**src/rtl/melody_match_controller.sv**
```systemverilog
// Melody exercise sequencer. Holds up to max_len target notes, follows the
// recognizer's note stream, and reports progress, hit pulses and pass/fail.
module melody_match_controller #(
  parameter int max_len        = 8,
  parameter int timeout_cycles = 150_000_000
) (
  input  logic                         clk,
  input  logic                         rst,
  input  logic                         clear,
  input  logic                         load_vld,
  input  logic [3:0]                   load_idx,
  input  logic                         start,
  input  logic                         note_vld,
  input  logic [3:0]                   note_idx,
  output logic                         busy,
  output logic [$clog2(max_len+1)-1:0] len,
  output logic [$clog2(max_len)-1:0]   step,
  output logic [3:0]                   target_idx,
  output logic                         hit,
  output logic                         done,
  output logic                         pass
);
  localparam int LW = $clog2(max_len + 1);
  localparam int SW = $clog2(max_len);
  localparam int TW = $clog2(timeout_cycles);

  typedef enum logic [1:0] {S_IDLE, S_LISTEN, S_PASS, S_FAIL} state_t;

  state_t          state, state_n;
  logic [LW-1:0]   len_n;
  logic [SW-1:0]   step_n;
  logic [TW-1:0]   timer, timer_n;
  logic [3:0]      target_n;
  logic            hit_n;
  logic            wr_en;
  logic [SW-1:0]   wr_addr;
  logic [3:0]      mem [max_len];

  logic            prev_vld;
  logic [3:0]      prev_idx;
  logic            ev_q;
  logic [3:0]      ev_idx;

  assign wr_addr = len[SW-1:0];

  // Edge detector on the recognizer stream: a new press or a change of note
  // is an event. The event is registered so the FSM sees it one clock later.
  always_ff @(posedge clk) begin
    if (rst) begin
      prev_vld <= 1'b0;
      prev_idx <= 4'd0;
      ev_q     <= 1'b0;
      ev_idx   <= 4'd0;
    end else begin
      prev_vld <= note_vld;
      prev_idx <= note_idx;
      ev_q     <= note_vld && (!prev_vld || (note_idx != prev_idx));
      ev_idx   <= note_idx;
    end
  end

  // Melody storage; contents need no reset because len gates every read.
  always_ff @(posedge clk) begin
    if (wr_en) mem[wr_addr] <= load_idx;
  end

  // Next-state logic: clear beats start, start beats loading.
  always_comb begin
    state_n  = state;
    len_n    = len;
    step_n   = step;
    timer_n  = timer;
    hit_n    = 1'b0;
    wr_en    = 1'b0;
    target_n = 4'd0;
    if (clear) begin
      state_n = S_IDLE;
      len_n   = '0;
      step_n  = '0;
      timer_n = '0;
    end else if (start && ((state != S_IDLE) || (len != '0))) begin
      state_n = S_LISTEN;
      step_n  = '0;
      timer_n = '0;
    end else begin
      case (state)
        S_IDLE: begin
          if (load_vld && (load_idx <= 4'd11) && (len < LW'(max_len))) begin
            wr_en = 1'b1;
            len_n = len + LW'(1);
          end
        end
        S_LISTEN: begin
          timer_n = timer + TW'(1);
          if (ev_q) begin
            if (ev_idx == mem[step]) begin
              hit_n = 1'b1;
              if (LW'(step) == (len - LW'(1))) begin
                state_n = S_PASS;
              end else begin
                step_n  = step + SW'(1);
                timer_n = '0;
              end
            end else begin
              state_n = S_FAIL;
            end
          end else if (timer == TW'(timeout_cycles - 1)) begin
            state_n = S_FAIL;
          end
        end
        default: ;
      endcase
    end
    // Target lookup for the registered output, bypassing a same-cycle write.
    if (len_n == '0)
      target_n = 4'd0;
    else if (wr_en && (wr_addr == step_n))
      target_n = load_idx;
    else
      target_n = mem[step_n];
  end

  // State and registered outputs.
  always_ff @(posedge clk) begin
    if (rst) begin
      state      <= S_IDLE;
      len        <= '0;
      step       <= '0;
      timer      <= '0;
      target_idx <= 4'd0;
      hit        <= 1'b0;
      busy       <= 1'b0;
      done       <= 1'b0;
      pass       <= 1'b0;
    end else begin
      state      <= state_n;
      len        <= len_n;
      step       <= step_n;
      timer      <= timer_n;
      target_idx <= target_n;
      hit        <= hit_n;
      busy       <= (state_n == S_LISTEN);
      done       <= (state_n == S_PASS) || (state_n == S_FAIL);
      pass       <= (state_n == S_PASS);
    end
  end

endmodule

```
**config.mk**
```make
export PLATFORM = asap7
export DESIGN_NAME = melody_match_controller
export DESIGN_NICKNAME = d
export VERILOG_FILES = /design/src/rtl/melody_match_controller.sv
export SDC_FILE = /design/constraint.sdc
export NUM_CORES = 1
export LEC_CHECK = 0
export BUFFER_PORTS_ARGS = -buffer_cell BUFx4_ASAP7_75t_R
export CAP_MARGIN = 20
export CORE_MARGIN = 2
export CORE_UTILIZATION = 40
export CORNER = TC
export CTS_BUF_LIST = BUFx16f_ASAP7_75t_R
export DETAILED_ROUTE_END_ITERATION = 8
export PLACE_DENSITY = 0.61
export SLEW_MARGIN = 20
export SYNTH_ARGS = -nofsm -noshare
export SYNTH_HDL_FRONTEND = slang
export SYNTH_SLANG_ARGS = --single-unit
```
**constraint.sdc**
```tcl
# times in ps, capacitances in fF
create_clock -name clk -period 1340 [get_ports clk]
set_input_delay 335 -clock clk [delete_from_list [all_inputs] [get_ports clk]]
set_output_delay 335 -clock clk [all_outputs]
set_load 1 [all_outputs]
```
**Word level (Yosys, flattened, before mapping)**

Memory sizes are Yosys's and may differ from the RTL's. A register that Yosys moved wholly into a read port is not among the register bits.
Index checks and enable logic that the tools add are counted.

- Bits in registers: 47
- Bits in writable memories: 32
- Input port bits: 14
- Logic and storage cells: 71
- Memories: 1

Memories:

| memory | depth | bits a word | rd ports | clocked after memory_dff | write ports | RTL line | RTL |
|---|---|---|---|---|---|---|---|
| mem | 8 | 4 | 2 | 2 | 1 | 37 | `logic [3:0] mem [max_len];` |

- $add $sub $neg: 4
- Order comparisons: 2
- Equality and inequality tests: 8
- Multiplexer cells: 28
- Bitwise logic cells: 2
- Reduce and logical (&&, ||, !) cells: 15

Operators by type and width:

| kind | count |
|---|---|
| 28-bit 2-to-1 mux | 3 |
| 28-bit by 1-bit adder with 28-bit output, second input constant | 1 |
| 28-bit == test, second input constant | 1 |
| 3-bit 2-to-1 mux | 7 |
| 4-bit 2-to-1 mux | 4 |
| 2-bit 2-to-1 mux | 7 |
| 1-bit 2-to-1 mux | 7 |
| 5-bit OR reduction | 1 |
| 4-bit by 1-bit adder with 4-bit output, second input constant | 1 |
| 2-bit by 1-bit == test with 1-bit output, second input constant | 2 |
| 2-bit == test, second input constant | 2 |
| 3-bit by 4-bit == test with 1-bit output | 1 |
| 4-bit == test | 1 |
| 4-bit less-or-equal comparator, second input constant | 1 |
| 1-bit logical AND | 4 |
| 4-bit zero test | 1 |
| 4-bit < comparator, second input constant | 1 |
| 4-bit inequality test | 1 |
| 4-bit nonzero test | 1 |
| 4-bit by 1-bit subtractor with 4-bit output, second input constant | 1 |
| 3-bit by 1-bit adder with 3-bit output, second input constant | 1 |
| 1-bit logical OR | 3 |
| 3-bit OR reduction | 1 |
| 2-bit zero test | 1 |
| 4 further kinds | 5 |

**Logic depth before layout (Yosys ltp)**

Gate-level depths: netlist of the first run.

- Depth in word-level cells: 10
- Gate-level depth with buffers: 13
- Depth with buffers taken out: 10

**Least setup slack after synthesis of the first run**

No wires, ideal clock.

- Path kind: input to register
- From: input start
- To: register target_idx[2], read port of mem
- Data arrival time: 573.4 ps
- Slack: 746.6 ps
- Stages: 10
- Path buffers: 1
- Path through: INVx1 > AO21x1 > BUFx2 > AND2x2 > NAND2x1 > OR3x1 > AO21x1 > AO22x1 > OA21x2 > OA31x2

- Longest elaborated chain between the ends: 5
- Elaborated cells between the ends (all ways): 7

RTL lines:

| item | RTL line | RTL |
|---|---|---|
| start: declaration | 12 | `input logic start,` |
| 1-bit logical AND * | 81 | `end else if (start && ((state != S_IDLE) \|\| (len != '0))) begin` |
| 4-bit 2-to-1 mux | 81 |  |
| 4-bit 2-to-1 mux | 76 | `if (clear) begin` |
| 4-bit zero test | 115 | `if (len_n == '0)` |
| 2-bit OR reduction (no line) | -- |  |
| end: declaration | 18 | `output logic [3:0] target_idx,` |

Every way passes the cells marked *; elsewhere a longest branch is shown, timed or not.
A chain may end at the register's enable or synchronous reset.

**Worst setup path after layout of the first run**

- From: input start
- To: register target_idx[0], read port of mem

The elaborated chain is that of the path after synthesis.

==> flow_metrics.py, run 1 <==
metrics = {
    "timing": {
        "rsz0062_at_grt": "false",
        "hold_ws_ps": 66.1,
        "slew_viol_final": 0,
        "worst_pin_slew_ps": 140,
        "finalHoldViolations": 0,
        "fmax_ghz": 1.59,
        "setup_viol": 0,
        "fin_crit_sh": 0.469,
        "period_needed_ps": 628,
        "timing.slew.headroom": 0.562,
        "setup_tns_ps": 0,
        "skew_ps": 5.95,
    },
    "global_route": {
        "grt_start_max_net_pins": 29,
        "grt_pass1_vias": 4364,
        "grt_pass1_wl_um": 2220,
        "grt_overflow_total": 0,
        "grt_usage": 0.0617,
    },
    "drt": {
        "drcViolationCount": 0,
        "drt_iter0_drc": 169,
        "ant_nets": 0,
        "routed_via_density": 7.54,
        "wl_m2_um": 575,
        "dr.max_layer_used": "M5",
        "wl_per_cell_um": 2.29,
        "dr_wl_m3_um": 692,
        "m4_length_um": 98,
        "dr.pass1.iters": 4,
        "wl_um": 1430,
        "dr_total_vias": 4715,
    },
    "synthesis": {
        "synth.area.top_cells": "DFFHQNx1, NAND2x1, OA21x2",
        "yosys.area_share.simple": 0.341,
        "synth_fp_nets": 531,
        "synth_comb_area_leader": "simple AND/OR/NAND/NOR gates",
        "synth.most_common_cell": "NAND2x1",
        "synth_fa_ha_area_frac": 0,
        "async_flop_share": 0,
        "synth_area_um2": 66.6,
        "yosysWarningCount": 1,
        "synth_flop_cell": "DFFHQNx1",
        "ys_types": 34,
        "yosys.area.top_type_share": 0.359,
        "synth-compound-area-share": 0.214,
        "syn_area_per_cell_um2": 0.129,
        "synth.top_cells.by_count": "NAND2x1, DFFHQNx1, AND3x1, OA21x2, BUFx2",
        "postSynthCellCount": 517,
        "synth-seq-cells": 82,
        "synth_top_area_cell": "DFFHQNx1",
        "seq_area_frac_synth": 0.359,
        "synth_xor_area_frac": 0.0315,
    },
    "power": {
        "power_density_nw_per_um2": 2450,
        "p_leak_uw": 0.0693,
        "peakVddDrop_mv": 0.778,
    },
    "clock_tree": {
        "clk_pin_slew_ps": 12,
        "numCtsBuffers": 9,
        "ctsResizeCount": 0,
        "clk_latency_ps": 50,
        "root_buffer": "BUFx16f",
        "clockBufferDepth": 2,
        "ctsHoldBuffers": 0,
        "clock-sinks": 82,
        "cts_tree": "built",
        "postCtsSetupRepairBufs": 0,
        "cts-htree-levels": 3,
    },
    "layout": {
        "drive_gt1_frac": 0.301,
        "layout-area-overhead-vs-synth_pct": 10.3,
        "fin_nets": 540,
        "n_antenna_cell": 0,
    },
    "floorplan": {
        "die_y_um": 16.9,
        "ioPinCount": 29,
        "dieWidth_um": 16.9,
        "rows": 47,
        "core_area_um2": 163,
        "dieArea_um2": 286,
        "initial_utilization": 0.409,
    },
    "setup_path": {
        "worstPathCellList": "BUFx4 > INVx1 > AO21x1 > AND2x2 > NAND2x1 > OR3x1 > AO21x1 > AO22x1 > OA21x2 > OA31x2",
        "slowest_delay_ps": 69,
        "cp-startpoint": "start",
        "crit_family": "compound AO/OA/AOI/OAI gates",
        "crit_fanout": 18,
        "timing.rr.start": "step[0]",
        "cp_common_cell": "AO21x1",
        "rrSetupSlack_ps": 806,
        "critPathCaptureType": "flop",
        "critPathKind": "input pin to flop",
        "crit_required_ps": 1380,
        "worst-path-buf-inv": 2,
        "crit_slowest_cell": "AO21x1",
        "critPathLaunchType": "input pin",
        "crit_arrival_ps": 668,
    },
    "outcome": {
        "status": "finished clean",
    },
    "min_path": {
        "hold_start": "timer[4]",
        "min-delay-path-class": "flop to flop",
    },
    "place": {
        "gp_congestion": 0.583,
        "place_hpwl_um": 1030,
        "io_buffers": 28,
    },
    "run": {
        "max-cap-violations": 0,
    },
}
==> state kept, by name, summed over array words and instances, names as in the netlist <==
| signal | count |
|---|---|
| busy | 1 |
| done | 1 |
| hit | 1 |
| target_idx | 4 |
| step | 3 |
| state | 1 |
| len | 4 |
| pass | 1 |
| mem | 32 |
| ev_idx | 4 |
| timer | 28 |
| ev_q | 1 |
| prev_vld | 1 |
==> layout make-up <==
class | count | area (um2)
Fill cell | 776 | 89.6
Multi-Input combinational cell | 373 | 39.1
Sequential cell | 82 | 23.9
Timing Repair Buffer | 29 | 2.95
Clock buffer | 9 | 2.89
Tap cell | 94 | 2.74
Inverter | 31 | 1.37
Clock inverter | 7 | 0.554
==> kinds of logic after synthesis <==
| kind of cell | count (synthesis) |
|---|---|
| AND/OR/NAND/NOR | 249 |
| buffers and inverters | 62 |
| XOR/XNOR | 13 |
| AO/OA/AOI/OAI | 111 |
| flip-flops | 82 |
==> layer usage <==
| layer | GRT usage | vias up |
|---|---|---|
| M7 | 0 | - |
| M6 | 0 | 0 |
| M5 | 0.0230 | 0 |
| M4 | 0.0200 | 46 |
| M3 | 0.122 | 219 |
| M2 | 0.134 | 2609 |
| M1 | - | 1841 |
==> path summary, 6_finish.rpt <==
| kind | endpoint | cells after the start |
|---|---|---|
| worst max-delay path | target_idx[0] | 10 |
| worst min-delay path | timer[4] | 2 |
| worst max register to register | target_idx[0] | 11 |
| worst min register to register | timer[4] | 2 |
==> worst reg2reg max path, stage by stage, from the launching register on <==
cell and delay, ps:
DFFHQNx1 47, BUFx3 49, INVx2 69, NAND2x1 19, AO33x2 48, OR4x1 46, AOI211x1 51, AO31x2 42
AND3x1 56, AND4x1 43, OR4x1 20, OA31x2 29
==> stage by stage <==
stage	std cells	utilization	total power, uW	instance area (um2)	setup slack [ps]
4_1_cts	625	0.451	181	73.5	716
3_5_place_dp	609	0.430	101	70.1	669
6_report	625	0.451	180	73.5	712
3_3_place_gp	609	0.430	101	70.1	673
5_1_grt	625	0.451	184	73.5	704
2_1_floorplan	517	-	97.7	66.6	747
==> power by group <==
part | internal [uW] | switching [uW] | leakage, uW | total, uW
registers | 77.2 | 2.94 | 0.0179 | 80.1
logic | 9.94 | 9.19 | 0.0461 | 19.2
clock network | 48.3 | 32.2 | 0.00522 | 80.5
total | 135 | 44.4 | 0.0693 | 180
==> layout by cell type, fill, tap and decap left out, drive strengths merged, types with 2 or more instances in the layout <==
master / synthesis / final
AND2: 26 / 26
AND3: 48 / 48
AND4: 11 / 11
AO21: 12 / 12
AO211: 2 / 2
AO221: 12 / 12
AO31: 4 / 4
AO33: 6 / 6
AOI21: 7 / 7
AOI211: 3 / 3
BUF: 31 / 38
DFFHQN: 82 / 82
INV: 31 / 38
NAND2: 85 / 85
NOR2: 12 / 12
NOR3: 4 / 4
OA21: 43 / 43
OA211: 2 / 2
OA31: 8 / 8
OAI21: 8 / 8
OR2: 11 / 11
OR3: 30 / 30
OR4: 13 / 13
OR5: 7 / 7
XNOR2: 6 / 6
XOR2: 7 / 7
Note: power is estimated with default switching activity, not from simulation.
==> inputs of run 2 (changes only) <==
Clock period 1340 ps to 620 ps, I/O delays scaled along.
==> flow_metrics.py, run 2 (synthesized netlist as in run 1, its figures left out) <==
metrics = {
    "layout": {
        "final_common_cell": "NAND2x1",
        "drive_gt1_frac": 0.303,
        "largest_register": "mem",
        "largest_reg_flops": 32,
        "n_antenna_cell": 0,
        "largest_registers": "mem x32, timer x28",
        "layout-area-overhead-vs-synth_pct": 11.6,
        "layout_common_cells": "NAND2x1, DFFHQNx1, AND3x1, OA21x2",
        "fin_nets": 540,
        "n_fill_cell": 800,
    },
    "global_route": {
        "grt_start_max_net_pins": 28,
        "grt_pass1_wl_um": 2190,
        "grt_usage": 0.0603,
        "grt_overflow_total": 0,
        "grt_pass1_vias": 4254,
    },
    "timing": {
        "setup_viol": 0,
        "rsz0062_at_grt": "false",
        "setup_tns_ps": 0,
        "fmax_ghz": 2.03,
        "worst_pin_slew_ps": 135,
        "skew_ps": 4.73,
        "slew_viol_final": 0,
        "fin_crit_sh": 0.795,
        "period_needed_ps": 493,
        "finalHoldViolations": 0,
        "timing.slew.headroom": 0.578,
    },
    "floorplan": {
        "dieArea_um2": 286,
        "ioPinCount": 29,
        "initial_utilization": 0.409,
        "core_area_um2": 163,
        "rows": 47,
        "die_y_um": 16.9,
        "dieWidth_um": 16.9,
    },
    "drt": {
        "drt_iter0_drc": 121,
        "routed_via_density": 7.39,
        "dr_total_vias": 4617,
        "ant_nets": 0,
        "wl_um": 1410,
        "drcViolationCount": 0,
        "dr.pass1.iters": 5,
        "wl_per_cell_um": 2.25,
    },
    "place": {
        "io_buffers": 28,
        "gp_congestion": 0.598,
        "place_hpwl_um": 1040,
    },
    "clock_tree": {
        "clk_pin_slew_ps": 13,
        "numCtsBuffers": 9,
        "cts_tree": "built",
        "cts-htree-levels": 3,
        "clk_latency_ps": 50,
        "clockBufferDepth": 2,
        "root_buffer": "BUFx16f",
        "clock-sinks": 82,
        "ctsResizeCount": 0,
        "ctsHoldBuffers": 0,
        "postCtsSetupRepairBufs": 0,
    },
    "setup_path": {
        "crit_fanout": 5,
        "crit_family": "simple AND/OR/NAND/NOR gates",
        "critPathKind": "flop to flop",
        "crit_arrival_ps": 536,
        "worstPathCellList": "OR3x1 > OR5x1 > OR5x1 > OR5x1 > OR2x2 > OR3x1 > OR4x1 > OR3x1 > XNOR2x1 > AND2x2",
        "crit_slowest_cell": "OR5x1",
        "slowest_delay_ps": 63,
        "crit_required_ps": 663,
        "critPathCaptureType": "flop",
        "worst-path-buf-inv": 0,
        "critPathLaunchType": "flop",
    },
    "power": {
        "internal-power_uw": 305,
        "p_leak_uw": 0.0700,
        "power_density_nw_per_um2": 5470,
        "p_seq_frac": 0.426,
        "p_clk_frac": 0.473,
        "switchingPower_uw": 102,
        "pwr-share-comb": 0.101,
        "total_power_uw": 407,
        "swShare": 0.250,
        "peakVddDrop_mv": 1.80,
    },
    "run": {
        "max-cap-violations": 0,
    },
    "min_path": {
        "min-delay-path-class": "flop to flop",
    },
    "outcome": {
        "status": "finished clean",
    },
}
[run 2: power groups by stage]
stage	Sequential (uW)	Combinational [uW]	Clock [uW]
after floorplan	176	35.5	0
after global placement	177	40.8	0
after detailed placement	177	41.1	0
after CTS	173	41.3	194
after global routing	173	43.3	199
final	173	41.1	192
[run 2: worst register-to-register path: cells and delay by family (launching register included)]
family	cells	stage delay, ps
AND/OR/NAND/NOR	9	405
XOR/XNOR	1	23
flip-flops	1	60
[run 2: area by class of cell]
class                           count  area [um2]  area share
Clock buffer                       10        3.21      0.0432
Clock inverter                      6        1.06      0.0143
Inverter                           31        1.37      0.0184
Multi-Input combinational cell    373        39.1       0.526
Sequential cell                    82        23.9       0.322
Tap cell                           94        2.74      0.0369
Timing Repair Buffer               29        2.95      0.0396
[run 2: through the flow]
step	util	worst slack, ps	instances	hold WS [ps]	instance area [um2]
CTS	0.456	126	625	66.1	74.3
global route	0.456	114	625	67.0	74.3
finish	0.456	127	625	66.2	74.3
floorplan	-	148	517	62.9	66.6
global placement	0.430	128	609	64.9	70.1
detailed placement	0.430	125	609	65.5	70.1
[run 2: routing by layer]
| metal | up-vias | part of all wire | wire length (um) | track usage |
|---|---|---|---|---|
| M1 | 1841 | - | - | - |
| M2 | 2517 | 0.41 | 574 | 0.136 |
| M3 | 219 | 0.48 | 674 | 0.117 |
| M4 | 40 | 0.073 | 102 | 0.0183 |
| M5 | 0 | 0.039 | 55 | 0.0207 |
| M6 | 0 | 0 | 0 | 0 |
| M7 | - | 0 | 0 | 0 |
[run 2: path summary, 6_finish.rpt]
| path | slack, ps | to | cells after the start | startpoint |
|---|---|---|---|---|
| max reg2reg | 127 | timer[27] | 10 | timer[1] |
| min | 66 | mem[2][0] | 2 | mem[2][0] |
| min reg2reg | 66 | mem[2][0] | 2 | mem[2][0] |
| max | 127 | timer[27] | 10 | timer[1] |
==> inputs of run 3 (changes only) <==
Clock period 620 ps to 510 ps, I/O delays scaled along.
==> flow_metrics.py, run 3 (synthesized netlist as in run 1, its figures left out) <==
metrics = {
    "drt": {
        "wl_m2_um": 561,
        "m4_length_um": 99,
        "dr_wl_m3_um": 696,
        "ant_nets": 0,
        "drt_iter0_drc": 203,
        "wl_per_cell_um": 2.21,
        "routed_via_density": 7.32,
        "drcViolationCount": 0,
        "dr.pass1.iters": 4,
        "dr_total_vias": 4624,
        "wl_um": 1400,
    },
    "layout": {
        "drive_gt1_frac": 0.312,
        "largest_register": "mem",
        "fin_nets": 547,
        "n_fill_cell": 813,
        "largest_reg_flops": 32,
        "layout_common_cells": "NAND2x1, DFFHQNx1, AND3x1, OA21x2",
        "fin_cells": 632,
        "final_common_cell": "NAND2x1",
        "largest_registers": "mem x32, timer x28",
        "n_antenna_cell": 0,
        "layout-area-overhead-vs-synth_pct": 11.7,
    },
    "timing": {
        "timing.slew.headroom": 0.684,
        "setup_tns_ps": 0,
        "worst_pin_slew_ps": 101,
        "setup_viol": 0,
        "finalHoldViolations": 0,
        "fin_crit_sh": 0.968,
        "rsz0062_at_grt": "false",
        "slew_viol_final": 0,
        "skew_ps": 4.53,
        "fmax_ghz": 2.02,
        "hold_ws_ps": 65.8,
        "period_needed_ps": 494,
    },
    "setup_path": {
        "reg2reg_depth": 10,
        "crit_arrival_ps": 536,
        "critPathKind": "flop to flop",
        "timing.rr.start": "timer[1]",
        "critPathLaunchType": "flop",
        "reg2reg_to": "timer[27]",
        "critPathCaptureType": "flop",
        "crit_fanout": 5,
        "crit_required_ps": 552,
        "rrSetupSlack_ps": 16,
    },
    "clock_tree": {
        "ctsHoldBuffers": 0,
        "clk_pin_slew_ps": 13,
        "cts_tree": "built",
        "cts-htree-levels": 3,
        "clockBufferDepth": 2,
        "root_buffer": "BUFx16f",
        "clk_latency_ps": 50,
        "ctsResizeCount": 0,
        "numCtsBuffers": 9,
        "clock-sinks": 82,
        "postCtsSetupRepairBufs": 0,
    },
    "power": {
        "p_leak_uw": 0.0707,
        "peakVddDrop_mv": 1.96,
        "power_density_nw_per_um2": 6420,
    },
    "place": {
        "gp_congestion": 0.593,
        "place_inst": 616,
        "place_hpwl_um": 1010,
        "io_buffers": 28,
    },
    "min_path": {
        "hold_start": "timer[3]",
        "min_path_cells": 2,
        "min-delay-path-class": "flop to flop",
        "min_to": "timer[3]",
    },
    "global_route": {
        "grt_pass1_vias": 4246,
        "grt_usage": 0.0603,
        "grt_overflow_total": 0,
        "grt_start_max_net_pins": 28,
        "grt_pass1_wl_um": 2190,
    },
    "floorplan": {
        "rows": 47,
        "dieWidth_um": 16.9,
        "die_y_um": 16.9,
        "initial_utilization": 0.409,
        "core_area_um2": 163,
        "dieArea_um2": 286,
        "ioPinCount": 29,
    },
    "run": {
        "max-cap-violations": 0,
    },
    "outcome": {
        "status": "finished clean",
    },
}
## run 3: critical path, cell delays in order (launching register included)
cell and delay [ps]:
DFFHQNx1 60, OR3x1 37, OR5x1 62, OR5x1 58
OR5x1 62, OR2x2 35, OR3x1 35, OR4x1 52
OR3x1 40, XNOR2x1 23, AND2x2 20
## run 3: worst max path at each step
| stage | from | cells after the start | to | slack, ps |
|---|---|---|---|---|
| CTS | timer[1] | 10 | timer[27] | 17 |
| global placement | timer[1] | 10 | timer[27] | 24 |
| floorplan | timer[1] | 10 | timer[27] | 38 |
| detailed placement | timer[1] | 10 | timer[27] | 18 |
| global route | timer[1] | 10 | timer[27] | 11 |
| finish | timer[1] | 10 | timer[27] | 16 |
## run 3: layout make-up
type                       instances  area [um2]  share of cell area
clock buffer                       9        2.89              0.0388
clock inverter                     7       0.860              0.0116
inverter                          31        1.37              0.0184
multi-input combinational        373        39.1               0.525
sequential                        82        23.9               0.321
tap                               94        2.74              0.0368
timing repair buffer              36        3.56              0.0478
## run 3: metrics by stage
stage	area (um2)	utilization	total power (uW)	worst slack (ps)
2_1_floorplan	66.6	-	257	38.5
3_3_place_gp	70.7	0.433	265	24.1
3_5_place_dp	70.7	0.433	265	18.0
4_1_cts	74.4	0.456	480	16.7
5_1_grt	74.4	0.456	489	10.7
6_report	74.4	0.456	478	16.1
## run 3: per-layer routing
layer / vias up / track usage
M1: 1855 / -
M2: 2528 / 0.134
M3: 210 / 0.122
M4: 29 / 0.0196
M5: 2 / 0.0159
M6: 0 / 0
M7: - / 0
## run 3: power by group
| group | internal, uW | switching [uW] |
|---|---|---|
| registers | 203 | 6.90 |
| clock network | 128 | 88.2 |
| logic | 26.6 | 24.7 |
